`src/rtl/pixel_clip_fifo_pkg.sv`:
```
// Shared types and constants for the pixel clip/buffer path to the VGA adapter.
// Screen geometry, colour constants, FIFO entry layout and the done-tracking states.
package pixel_pkg;

   localparam int SCREEN_W = 160;
   localparam int SCREEN_H = 120;

   localparam logic [2:0] BLACK = 3'b000;
   localparam logic [2:0] WHITE = 3'b111;

   typedef struct packed {
      logic [7:0] x;
      logic [6:0] y;
      logic [2:0] colour;
   } pixel_t;

   typedef enum logic [1:0] {S_IDLE, S_RUN, S_FLUSH, S_DONE} state_t;

   // Signed compare of generator coordinates against the visible window.
   function automatic logic is_clipped(input logic [8:0] x, input logic [7:0] y,
                                       input int w, input int h);
      int sx;
      int sy;
      sx = int'($signed(x));
      sy = int'($signed(y));
      return (sx < 0) || (sx >= w) || (sy < 0) || (sy >= h);
   endfunction

endpackage

```
`src/rtl/pixel_clip_fifo_sync_fifo.sv`:
```
// Single-clock FIFO with combinational head read and an occupancy count.
// Pointers wrap naturally because DEPTH is a power of two.
module sync_fifo #(
   parameter int W     = 18,
   parameter int DEPTH = 8
) (
   input  logic                       clk,
   input  logic                       rst,
   input  logic                       i_push,
   input  logic [W-1:0]               i_wdata,
   input  logic                       i_pop,
   output logic [W-1:0]               o_rdata,
   output logic                       o_full,
   output logic                       o_empty,
   output logic [$clog2(DEPTH):0]     o_count
);

   localparam int AW = $clog2(DEPTH);
   localparam int CW = AW + 1;

   logic [W-1:0]  r_mem [DEPTH];
   logic [AW-1:0] r_wr;
   logic [AW-1:0] r_rd;
   logic [CW-1:0] r_cnt;
   logic          w_push;
   logic          w_pop;

   assign o_full  = (r_cnt == CW'(DEPTH));
   assign o_empty = (r_cnt == '0);
   assign o_count = r_cnt;
   assign o_rdata = r_mem[r_rd];
   assign w_push  = i_push & ~o_full;
   assign w_pop   = i_pop & ~o_empty;

   always_ff @(posedge clk) begin
      if (rst) begin
         r_wr  <= '0;
         r_rd  <= '0;
         r_cnt <= '0;
      end else begin
         if (w_push) r_wr <= r_wr + AW'(1);
         if (w_pop)  r_rd <= r_rd + AW'(1);
         case ({w_push, w_pop})
            2'b10:   r_cnt <= r_cnt + CW'(1);
            2'b01:   r_cnt <= r_cnt - CW'(1);
            default: r_cnt <= r_cnt;
         endcase
      end
   end

   always_ff @(posedge clk) begin
      if (w_push) r_mem[r_wr] <= i_wdata;
   end

endmodule

```
`src/rtl/pixel_clip_fifo.sv`:
```
// Clips signed plot requests to the screen, buffers on-screen pixels and drains
// them to the VGA plot port, pulsing done after the final strobe of a drawing.
module pixel_clip_fifo
   import pixel_pkg::*;
#(
   parameter int DEPTH    = 8,
   parameter int SCREEN_W = pixel_pkg::SCREEN_W,
   parameter int SCREEN_H = pixel_pkg::SCREEN_H
) (
   input  logic        clk,
   input  logic        rst,
   input  logic [8:0]  in_x,
   input  logic [7:0]  in_y,
   input  logic [2:0]  in_colour,
   input  logic        in_last,
   input  logic        in_valid,
   output logic        in_ready,
   input  logic        out_en,
   output logic [7:0]  vga_x,
   output logic [6:0]  vga_y,
   output logic [2:0]  vga_colour,
   output logic        vga_plot,
   output logic        done,
   output logic [15:0] clip_count
);

   localparam int CW = $clog2(DEPTH) + 1;

   logic          w_clip, w_acc, w_push, w_pop, w_full, w_empty;
   logic          w_lp_nxt, w_done_nxt;
   logic [CW-1:0] w_count, w_cnt_nxt;
   pixel_t        w_wpix, w_head, r_s1, r_vga;
   logic [1:0]    r_vld_pipe;
   logic [15:0]   r_clip_cnt;
   logic          r_last_pend, r_done;
   state_t        r_state;

   assign w_clip = is_clipped(in_x, in_y, SCREEN_W, SCREEN_H);
   assign w_acc  = in_valid & in_ready;
   assign w_push = w_acc & ~w_clip;
   assign w_pop  = out_en & ~w_empty;
   assign w_wpix = '{x: in_x[7:0], y: in_y[6:0], colour: in_colour};

   sync_fifo #(.W($bits(pixel_t)), .DEPTH(DEPTH)) u_fifo (
      .clk     (clk),
      .rst     (rst),
      .i_push  (w_push),
      .i_wdata (w_wpix),
      .i_pop   (w_pop),
      .o_rdata (w_head),
      .o_full  (w_full),
      .o_empty (w_empty),
      .o_count (w_count)
   );

   // in_ready follows the registered occupancy, so a pop on a full FIFO frees a slot next cycle.
   assign in_ready = ~w_full;

   // done is registered by predicting next-cycle occupancy, pop stage and strobe.
   assign w_cnt_nxt  = w_count + CW'(w_push) - CW'(w_pop);
   assign w_lp_nxt   = (r_last_pend & (r_state != S_DONE)) | (w_acc & in_last);
   assign w_done_nxt = w_lp_nxt && (w_cnt_nxt == '0) && !w_pop && !r_vld_pipe[0]
                       && (r_state != S_DONE);

   always_ff @(posedge clk) begin
      if (rst) begin
         r_state     <= S_IDLE;
         r_last_pend <= 1'b0;
         r_done      <= 1'b0;
      end else begin
         r_last_pend <= w_lp_nxt;
         r_done      <= w_done_nxt;
         if (w_done_nxt)                                  r_state <= S_DONE;
         else if (w_lp_nxt)                               r_state <= S_FLUSH;
         else if (w_cnt_nxt != '0 || w_pop || r_vld_pipe[0]) r_state <= S_RUN;
         else                                             r_state <= S_IDLE;
      end
   end

   // Pop stage then plot register: pixel written at N strobes after N+2.
   always_ff @(posedge clk) begin
      if (rst) begin
         r_vld_pipe <= '0;
         r_vga      <= '0;
         r_clip_cnt <= '0;
      end else begin
         r_vld_pipe <= {r_vld_pipe[0], w_pop};
         if (w_pop)         r_s1  <= w_head;
         if (r_vld_pipe[0]) r_vga <= r_s1;
         if (w_acc && w_clip && r_clip_cnt != 16'hFFFF) r_clip_cnt <= r_clip_cnt + 16'd1;
      end
   end

   assign vga_x      = r_vga.x;
   assign vga_y      = r_vga.y;
   assign vga_colour = r_vga.colour;
   assign vga_plot   = r_vld_pipe[1];
   assign done       = r_done;
   assign clip_count = r_clip_cnt;

endmodule

```
`config.mk`:
```
export PLATFORM = asap7
export DESIGN_NAME = pixel_clip_fifo
export DESIGN_NICKNAME = d
export VERILOG_FILES = /design/src/rtl/pixel_clip_fifo_pkg.sv /design/src/rtl/pixel_clip_fifo_sync_fifo.sv /design/src/rtl/pixel_clip_fifo.sv
export SDC_FILE = /design/constraint.sdc
export NUM_CORES = 1
export LEC_CHECK = 0
export ABC_AREA = 0
export BUFFER_PORTS_ARGS = -buffer_cell BUFx4_ASAP7_75t_R
export CAP_MARGIN = 20
export CORE_ASPECT_RATIO = 0.9
export CORE_UTILIZATION = 55
export CORNER = TC
export DETAILED_ROUTE_END_ITERATION = 7
export PLACE_DENSITY = 0.78
export SKIP_LAST_GASP = 1
export SLEW_MARGIN = 5
export SYNTH_ARGS = -nofsm -noshare
export SYNTH_HDL_FRONTEND = slang
export SYNTH_SLANG_ARGS = --single-unit
```
`constraint.sdc`:
```
# times in ps, capacitances in fF
create_clock -name clk -period 300 [get_ports clk]
set_input_delay 15 -clock clk [delete_from_list [all_inputs] [get_ports clk]]
set_output_delay 15 -clock clk [all_outputs]
set_load 2 [all_outputs]
```
==> impl_metrics.tcl, run 1 <==
set metrics [dict create \
    hold_depth 6 \
    vias_per_cell 7.11 \
    min_path_type "in2reg" \
    total_power_mw 2.25 \
    yosysTopAreaCellShare 0.429 \
    clk_path_buf_depth 3 \
    die-area_um2 330 \
    drtIter0Drc 266 \
    wirelength_mm 2.64 \
    fin_area_um2 163 \
    fin_crit_ps 302 \
    clock_latency_ps 98 \
    status "finished with violations" \
    portBuffers 61 \
    maxCapViolCount 0 \
    violations "setup timing" \
    worstMarginPinSlew_ps 97.3 \
    io_pins 62 \
    sw_frac_of_total 0.258 \
    p_sw_mw 0.580 \
    cts-root-buf "BUFx4" \
    yosys.area.top_type "DFFHQNx1" \
    die_h_um 17.3 \
    regToRegSetupSlack_ps -2 \
    dr.pass1.iters 4 \
    cts_tree "built" \
    combPwrFrac 0.230 \
    rsz0062_at_grt "yes" \
    finClkSkew_ps 9.50 \
    n_antenna_cell 0 \
    cts.sinks 211 \
    ff2ff_path_depth 7 \
    start_kind "flip-flop" \
    dpl_cell_area_um2 152 \
    critPathBufInv 2 \
    syn_avg_cell_area_um2 0.127 \
    start_util 0.560 \
    slew_viol_final 0 \
    crit_chain "NAND3x1, BUFx3, OAI21x1, OR5x1, BUFx6f, NAND2x1, OA21x2" \
    nNetsFinal 1290 \
    leakagePower_nw 171 \
    grt_pass1_wl_mm 4.28 \
    yosysWarnings 1 \
    cts_buffers 26 \
    slowest_stage "DFFHQNx1" \
    synth_cells 1126 \
    critical_path_class "reg2reg" \
    synth_area_leaders "DFFHQNx1 43%, NAND2x1 15%, OA21x2 11%" \
    synth_seq_area_share 0.429 \
    finalSetupViolations 3 \
    arrival_ps 384 \
    fill_cells 1321 \
    clkPwrFrac 0.306 \
    peakVddDrop_uv 4110 \
    regArea_um2 61.6 \
    setup_ws_ps -1.56 \
    cpPeakStageDelay_ps 62 \
    synth_seq_cells 211 \
    route.detailed.drc 0 \
    die_w_um 19.0 \
    netlist_area_um2 143 \
    fin_setup_tns_ps -2.73 \
    drive_above_1_share 0.405 \
    grt_pass1_vias 9051 \
    syn_nets 1152 \
    postSynth.asyncResetShare 0 \
    maxSlewHeadroom 0.696 \
    worstSetupEndpointType "flip-flop" \
    ant_nets 0 \
    worstPathRequired_ps 382 \
    internal_power_mw 1.67 \
    fmax_mhz 3320 \
    dp_hpwl_mm 1.76 \
    crit_family "simple AND/OR/NAND/NOR gates" \
    ys_types 30 \
    wl_per_cell_um 1.90 \
    rows 56 \
    place.gp.congestion 0.559 \
    path_clk_slew_ps 16 \
    core_area_um2 256 \
    timing.final.crit_share 1.01 \
    yosysMostFrequentCell "NAND2x1" \
    area_delta_synth_final_pct 13.9 \
    grt_max_degree 40 \
    grtUsageTotal 0.0968 \
    min-delay-start "out_en" \
    hold_end "u_fifo.o_count[3]" \
    seq_power_share 0.464 \
    reg2reg_to "u_fifo.r_mem[3][7]" \
    multi_input_area_um2 67.6 \
    vias 9892 \
    synth_ff_type "DFFHQNx1" \
    finalHoldViolations 0 \
    reg2reg_from "u_fifo.o_count[1]" \
    cp_max_fo 18 \
    grt_overflow 0 \
    htreeDepth 1 \
    power_density_nw_per_um2 13700 \
    ys_top_cells_by_count "239 x NAND2x1, 211 x DFFHQNx1, 153 x OA21x2, 146 x INVx1, 95 x OA211x2" \
]
[state kept, by name, summed over array words and instances (netlist names), 4 cells and up]
signal          flops
u_fifo.r_mem      144
r_s1               18
vga_x               8
u_fifo.o_count      4
vga_y               7
clip_count         16
[kinds of logic (layout without fill, tap and decap cells)]
family	count (synthesis)	in the layout	share of synthesized area
AND/OR/NAND/NOR	386	386	0.244
AO/OA/AOI/OAI	292	293	0.221
buffers and inverters	233	386	0.101
flip-flops	211	211	0.429
XOR/XNOR	3	3	0.00335
adder cells (fa/ha/maj)	1	1	0.00142
[worst max-delay path by stage]
| stage | start | end | slack (ps) | depth (start not counted) |
|---|---|---|---|---|
| after global placement | u_fifo.o_count[1] | u_fifo.o_count[2] | 5 | 9 |
| after global routing | u_fifo.o_count[1] | u_fifo.o_count[2] | -7 | 10 |
| final | u_fifo.o_count[1] | u_fifo.r_mem[3][7] | -2 | 7 |
| after floorplan | clip_count[1] | clip_count[8] | -5 | 7 |
| after detailed placement | u_fifo.o_count[1] | u_fifo.o_count[2] | -1 | 9 |
| after CTS | u_fifo.o_count[1] | u_fifo.r_mem[5][13] | 4 | 7 |
[power by group through the flow]
stage	clock [mW]	combinational [mW]	sequential (mW)
finish	0.686	0.518	1.04
global route	0.717	0.543	1.05
CTS	0.690	0.507	1.04
detailed placement	0	0.490	1.07
global placement	0	0.484	1.07
floorplan	0	0.414	1.06
[stage by stage]
stage | hold slack, ps | worst slack [ps] | util | std cells
final | 4.03 | -1.56 | 0.638 | 1392
after global routing | 0.714 | -6.52 | 0.638 | 1392
after CTS | 0.833 | 4.36 | 0.635 | 1387
after detailed placement | 53.4 | -1.19 | 0.592 | 1280
after global placement | 52.7 | 5.05 | 0.592 | 1280
after floorplan | 25.8 | -4.62 | - | 1126
[final cells by class]
class                   count  area share
multi-input cells         683       0.414
repair buffers            196       0.111
clock buffers              44      0.0397
inverters                 146      0.0392
well taps                 112      0.0200
flip-flops and latches    211       0.377
[worst reg2reg max path, delay by kind of cell (launching register included)]
kind,cells,stage delay [ps]
DFF,1,62
buffers and inverters,2,59
and+or+nand+nor,3,128
AOI/OAI and AO/OA,2,39
[routing by layer]
layer  wire length (µm)  track usage  vias to the layer above
M7                    0            0                        -
M6                    0            0                        0
M5                   57       0.0155                        0
M4                  258       0.0194                       62
M3                 1210        0.188                      510
M2                 1110        0.249                     5317
M1                    -            -                     4003
[repair_timing]
item	CTS	global route
gates cloned	0	1
hold buffers	61	0
setup buffers	2	4
pin swaps	0	3
endpoints found under the hold margin	158	0
setup endpoints to repair	1	6
resized for setup	0	2
[layout by cell type (no fill, tap or decap), types with 26 or more instances in the layout]
cell type	count
BUFx3	58
NAND2x1	238
BUFx2	69
OA21x2	153
AND3x1	29
OA211x2	95
OR3x1	50
INVx1	145
AO21x1	26
DFFHQNx1	209
BUFx4	64
No activity file was read; power rests on OpenSTA's default activity.
==> run 2: changes to the inputs <==
--- a/config.mk
+++ b/config.mk
@@ -13,6 +13,7 @@
 export CORNER = TC
 export DETAILED_ROUTE_END_ITERATION = 7
 export PLACE_DENSITY = 0.78
+export RECOVER_POWER = 50
 export SKIP_LAST_GASP = 1
 export SLEW_MARGIN = 5
 export SYNTH_ARGS = -nofsm -noshare
==> run 2 against run 1 <==
Largest cell class unchanged. Sequential share of layout area about the same. Die area unchanged. Wire length up 0.19%. The run still ends with setup timing unresolved. Global-route usage unchanged.
==> impl_metrics.tcl, run 2 (synthesized netlist as in run 1, its figures left out) <==
set metrics [dict create \
    cpPeakStageDelay_ps 62 \
    io_pins 62 \
    finish.utilization 0.637 \
    start_util 0.560 \
    internal_power_mw 1.66 \
    reg2reg_from "u_fifo.o_count[1]" \
    largest_reg_flops 144 \
    wirelength_mm 2.64 \
    grt_pass1_vias 9051 \
    hold_end "u_fifo.o_count[3]" \
    clock_latency_ps 98 \
    route.detailed.drc 0 \
    vias_per_cell 7.12 \
    ant_nets 0 \
    dr.pass1.iters 4 \
    finalHoldViolations 0 \
    sw_frac_of_total 0.258 \
    htreeDepth 1 \
    combPwrFrac 0.230 \
    regArea_um2 61.6 \
    grt_max_degree 40 \
    dp_hpwl_mm 1.76 \
    path_clk_slew_ps 16 \
    core_area_um2 256 \
    slew_viol_final 0 \
    pre_cts_ws_ps -1.19 \
    cts_tree "built" \
    die_w_um 19.0 \
    peakVddDrop_uv 4110 \
    power_density_nw_per_um2 13700 \
    grt_overflow 0 \
    whs_ps 3.99 \
    grt_pass1_wl_mm 4.28 \
    violations "setup timing" \
    slowest_stage "DFFHQNx1" \
    grt_use_m2 0.249 \
    die-area_um2 330 \
    status "finished with violations" \
    fin_crit_ps 301 \
    portBuffers 61 \
    drive_above_1_share 0.405 \
    grt_use_m4 0.0194 \
    fill_cells 1324 \
    regToRegSetupSlack_ps -1 \
    reg2reg_to "u_fifo.r_mem[3][7]" \
    clk_path_buf_depth 3 \
    cts.sinks 211 \
    layout_common_cells "238 x NAND2x1, 209 x DFFHQNx1, 153 x OA21x2" \
    hold_depth 6 \
    vias 9916 \
    rsz0062_at_grt "yes" \
    finClkSkew_ps 9.46 \
    maxSlewHeadroom 0.608 \
    clkPwrFrac 0.306 \
    leakagePower_nw 171 \
    cts-root-buf "BUFx4" \
    largest_register "u_fifo.r_mem" \
    seq_power_share 0.464 \
    timing.final.crit_share 1.00 \
    p_sw_mw 0.580 \
    wl_per_cell_um 1.90 \
    fmax_mhz 3320 \
    nNetsFinal 1290 \
    arrival_ps 383 \
    start_kind "flip-flop" \
    worstPathRequired_ps 382 \
    min_path_type "in2reg" \
    drtIter0Drc 266 \
    worstMarginPinSlew_ps 125 \
    area_delta_synth_final_pct 13.9 \
    place.gp.congestion 0.559 \
    grtUsageTotal 0.0968 \
    maxCapViolCount 0 \
    n_antenna_cell 0 \
    multi_input_area_um2 67.6 \
    rows 56 \
    grt-busiest-layer "M2" \
    ff2ff_path_depth 7 \
    die_h_um 17.3 \
    cp_max_fo 18 \
    min-delay-start "out_en" \
    cts_buffers 26 \
    finalSetupViolations 2 \
    worstSetupEndpointType "flip-flop" \
    setup_ws_ps -1.07 \
    total_power_mw 2.24 \
    crit_chain "NAND3x1, BUFx3, OAI21x1, OR5x1, BUFx6f, NAND2x1, OA21x2" \
    m3_usage 0.188 \
    critical_path_class "reg2reg" \
    final_common_cell "NAND2x1" \
]
## run 2: repair_timing
item | 4_1_cts | 5_1_grt
endpoints found under the hold margin | 158 | 0
pin swaps | 0 | 3
gates resized for setup | 0 | 2
gates cloned | 0 | 1
setup endpoints to repair | 1 | 6
hold buffers | 61 | 0
setup buffers | 2 | 4
## run 2: power by group through the flow
| stage | clock, mW | sequential, mW | combinational [mW] |
|---|---|---|---|
| after floorplan | 0 | 1.06 | 0.414 |
| after global placement | 0 | 1.07 | 0.484 |
| after detailed placement | 0 | 1.07 | 0.490 |
| after CTS | 0.690 | 1.04 | 0.507 |
| after global routing | 0.717 | 1.05 | 0.541 |
| final | 0.686 | 1.04 | 0.516 |
## run 2: worst max path at each step
| stage | startpoint | end | slack (ps) |
|---|---|---|---|
| after global placement | u_fifo.o_count[1] | u_fifo.o_count[2] | 5 |
| after detailed placement | u_fifo.o_count[1] | u_fifo.o_count[2] | -1 |
| after global routing | u_fifo.o_count[1] | u_fifo.o_count[2] | -7 |
| final | u_fifo.o_count[1] | u_fifo.r_mem[3][7] | -1 |
| after CTS | u_fifo.o_count[1] | u_fifo.r_mem[5][13] | 4 |
| after floorplan | clip_count[1] | clip_count[8] | -5 |
## run 2: through the flow
stage          setup TNS, ps  instance area (µm²)  instances
2_1_floorplan          -19.1                  144       1126
3_3_place_gp               0                  152       1280
3_5_place_dp           -1.19                  152       1280
4_1_cts                    0                  163       1387
5_1_grt                -56.7                  163       1392
6_report               -1.65                  163       1392
## run 2: per-layer routing
metal / routed length (µm) / vias up
M1: - / 4003
M2: 1120 / 5340
M3: 1210 / 509
M4: 256 / 64
M5: 57 / 0
M6: 0 / 0
M7: 0 / -
## run 2: cell type report
class                           count  share of cell area
Multi-Input combinational cell    683               0.414
Sequential cell                   211               0.377
Timing Repair Buffer              196               0.110
Clock buffer                       44              0.0397
Inverter                          146              0.0392
Tap cell                          112              0.0200
## run 2: worst max-delay path, delay by kind of cell, from the launching register on
| kind | cells | cell delay, ps |
|---|---|---|
| compound gates | 2 | 38 |
| flops | 1 | 62 |
| simple gates | 3 | 117 |
| buf+inv | 2 | 58 |
==> run 3: changes to the inputs <==
--- a/config.mk
+++ b/config.mk
@@ -9,10 +9,11 @@
 export BUFFER_PORTS_ARGS = -buffer_cell BUFx4_ASAP7_75t_R
 export CAP_MARGIN = 20
 export CORE_ASPECT_RATIO = 0.9
-export CORE_UTILIZATION = 55
+export CORE_UTILIZATION = 57
 export CORNER = TC
+export CTS_BUF_LIST = BUFx8_ASAP7_75t_R
 export DETAILED_ROUTE_END_ITERATION = 7
-export PLACE_DENSITY = 0.78
+export PLACE_DENSITY = 0.8
 export RECOVER_POWER = 50
 export SKIP_LAST_GASP = 1
 export SLEW_MARGIN = 5
==> run 3 against run 2 <==
The flow now finishes without violations. Sequential share of layout area rose by 0.91 points. Critical endpoint is now clip_count[14]. Largest power group unchanged. Power fell by 2.6%. Highest routed layer unchanged. Die area fell by 3.1%. Non-clock buffer count fell by 37. First-iteration DRC count fell by 30%. Sequential cell count did not move.
==> impl_metrics.tcl, run 3 (synthesized netlist as in run 1, its figures left out) <==
set metrics [dict create \
    status "finished clean" \
    clock_latency_ps 81 \
    regToRegSetupSlack_ps 5 \
    ff2ff_path_depth 5 \
    slowest_stage "DFFHQNx1" \
    m2_length_mm 1.03 \
    place.gp.congestion 0.582 \
    crit_chain "OR5x1, OR5x1, OR4x1, OR2x2, OA211x2" \
    grt_pass1_vias 8804 \
    slew_viol_final 0 \
    start_kind "flip-flop" \
    ant_nets 0 \
    dpl_cell_area_um2 151 \
    crit_family "simple AND/OR/NAND/NOR gates" \
    regArea_um2 61.6 \
    area_delta_synth_final_pct 11.2 \
    finalHoldViolations 0 \
    timing.final.crit_share 0.983 \
    fill_cells 1269 \
    setup_ws_ps 5.18 \
    fmax_mhz 3390 \
    m3_length_mm 1.22 \
    dr.pass1.iters 4 \
    nNetsFinal 1252 \
    finClkSkew_ps 4.79 \
    io_pins 62 \
    total_power_mw 2.19 \
    cts_tree "built" \
    rows 55 \
    leakagePower_nw 164 \
    finalSetupViolations 0 \
    cpPeakStageDelay_ps 60 \
    cts.sinks 211 \
    crit_end "clip_count[14]" \
    die-area_um2 319 \
    multi_input_area_um2 67.6 \
    htreeDepth 1 \
    critical_path_class "reg2reg" \
    fin_area_um2 160 \
    core_area_um2 248 \
    vias_per_cell 7.14 \
    grt_overflow 0 \
    cts_buffers 25 \
    grt_pass1_wl_mm 4.16 \
    die_w_um 18.7 \
    largest_reg_flops 144 \
    n_antenna_cell 0 \
    start_util 0.579 \
    worstPathRequired_ps 375 \
    grtUsageTotal 0.0984 \
    path_clk_slew_ps 16 \
    drtIter0Drc 186 \
    portBuffers 61 \
    reg2reg_to "clip_count[14]" \
    worstSetupEndpointType "flip-flop" \
    pre_cts_ws_ps -3.63 \
    cp_max_fo 4 \
    wl_per_cell_um 1.92 \
    critical_path.most_common_cell "OR5x1" \
    worstMarginPinSlew_ps 119 \
    wl_m4_um 280 \
    maxCapViolCount 0 \
    rsz0062_at_grt "yes" \
    critPathBufInv 0 \
    route.detailed.drc 0 \
    die_h_um 17.1 \
    final_common_cell "NAND2x1" \
    power_density_nw_per_um2 13700 \
    hold_depth 5 \
    clk_path_buf_depth 3 \
    drive_above_1_share 0.380 \
    dp_hpwl_mm 1.68 \
    peakVddDrop_uv 8160 \
    grt_max_degree 44 \
    crit_cells 5 \
    min_path_type "in2reg" \
    crit_start "clip_count[2]" \
    reg2reg_from "clip_count[2]" \
    fin_crit_ps 295 \
    largest_register "u_fifo.r_mem" \
    vias 9648 \
    maxSlewHeadroom 0.628 \
    layout_common_cells "239 x NAND2x1, 209 x DFFHQNx1, 153 x OA21x2" \
    arrival_ps 370 \
    wirelength_mm 2.59 \
    cts-root-buf "BUFx8" \
]
==> run 3: changes by cell type in the layout (fill, tap and decap cells not counted), sizes merged <==
cell and delta:
BUF -49, INV +10
==> run 3: layer usage <==
metal	vias up	part of all wire	GRT usage
M6	0	0	0
M7	-	0	0
M5	0	0.022	0.0162
M1	3926	-	-
M2	5166	0.40	0.243
M4	58	0.11	0.0223
M3	498	0.47	0.197
==> run 3: worst register-to-register path, delay by kind of cell, from the launching register on <==
family | cells | stage delay, ps
AND/OR/NAND/NOR | 4 | 198
flip-flops | 1 | 60
AO/OA/AOI/OAI | 1 | 31
==> run 3: worst min-delay path by stage <==
stage	start	endpoint
6_report	out_en	u_fifo.o_count[3]
2_1_floorplan	in_colour[0]	u_fifo.r_mem[0][0]
4_1_cts	out_en	u_fifo.o_count[3]
5_1_grt	out_en	u_fifo.o_count[3]
3_3_place_gp	rst	clip_count[15]
3_5_place_dp	rst	clip_count[15]
==> run 3: repair_timing <==
item	CTS	global route
endpoints found under the setup margin	1	104
resized for setup	0	0
gates cloned	0	1
hold buffers	37	0
pin swaps	0	2
hold endpoints to repair	157	0
setup buffers	1	3
==> run 3: layout make-up <==
type / instances / area share
timing repair buffer: 159 / 0.0923
inverter: 146 / 0.0401
tap: 110 / 0.0201
multi-input combinational: 683 / 0.423
clock inverter: 10 / 0.00311
clock buffer: 32 / 0.0351
sequential: 211 / 0.386
==> run 3: power breakdown <==
| part | internal, mW | switching [mW] |
|---|---|---|
| Clock | 0.366 | 0.286 |
| Combinational | 0.263 | 0.228 |
| Sequential | 0.988 | 0.0555 |
==> run 3: through the flow <==
step / util / hold slack [ps] / cells / TNS (ps)
after detailed placement: 0.608 / 53.1 / 1267 / -3.63
after global routing: 0.644 / 2.95 / 1351 / -4.84
after CTS: 0.644 / 2.48 / 1347 / 0
after global placement: 0.608 / 52.1 / 1267 / 0
after floorplan: - / 25.8 / 1126 / -19.1
final: 0.644 / 4.99 / 1351 / 0
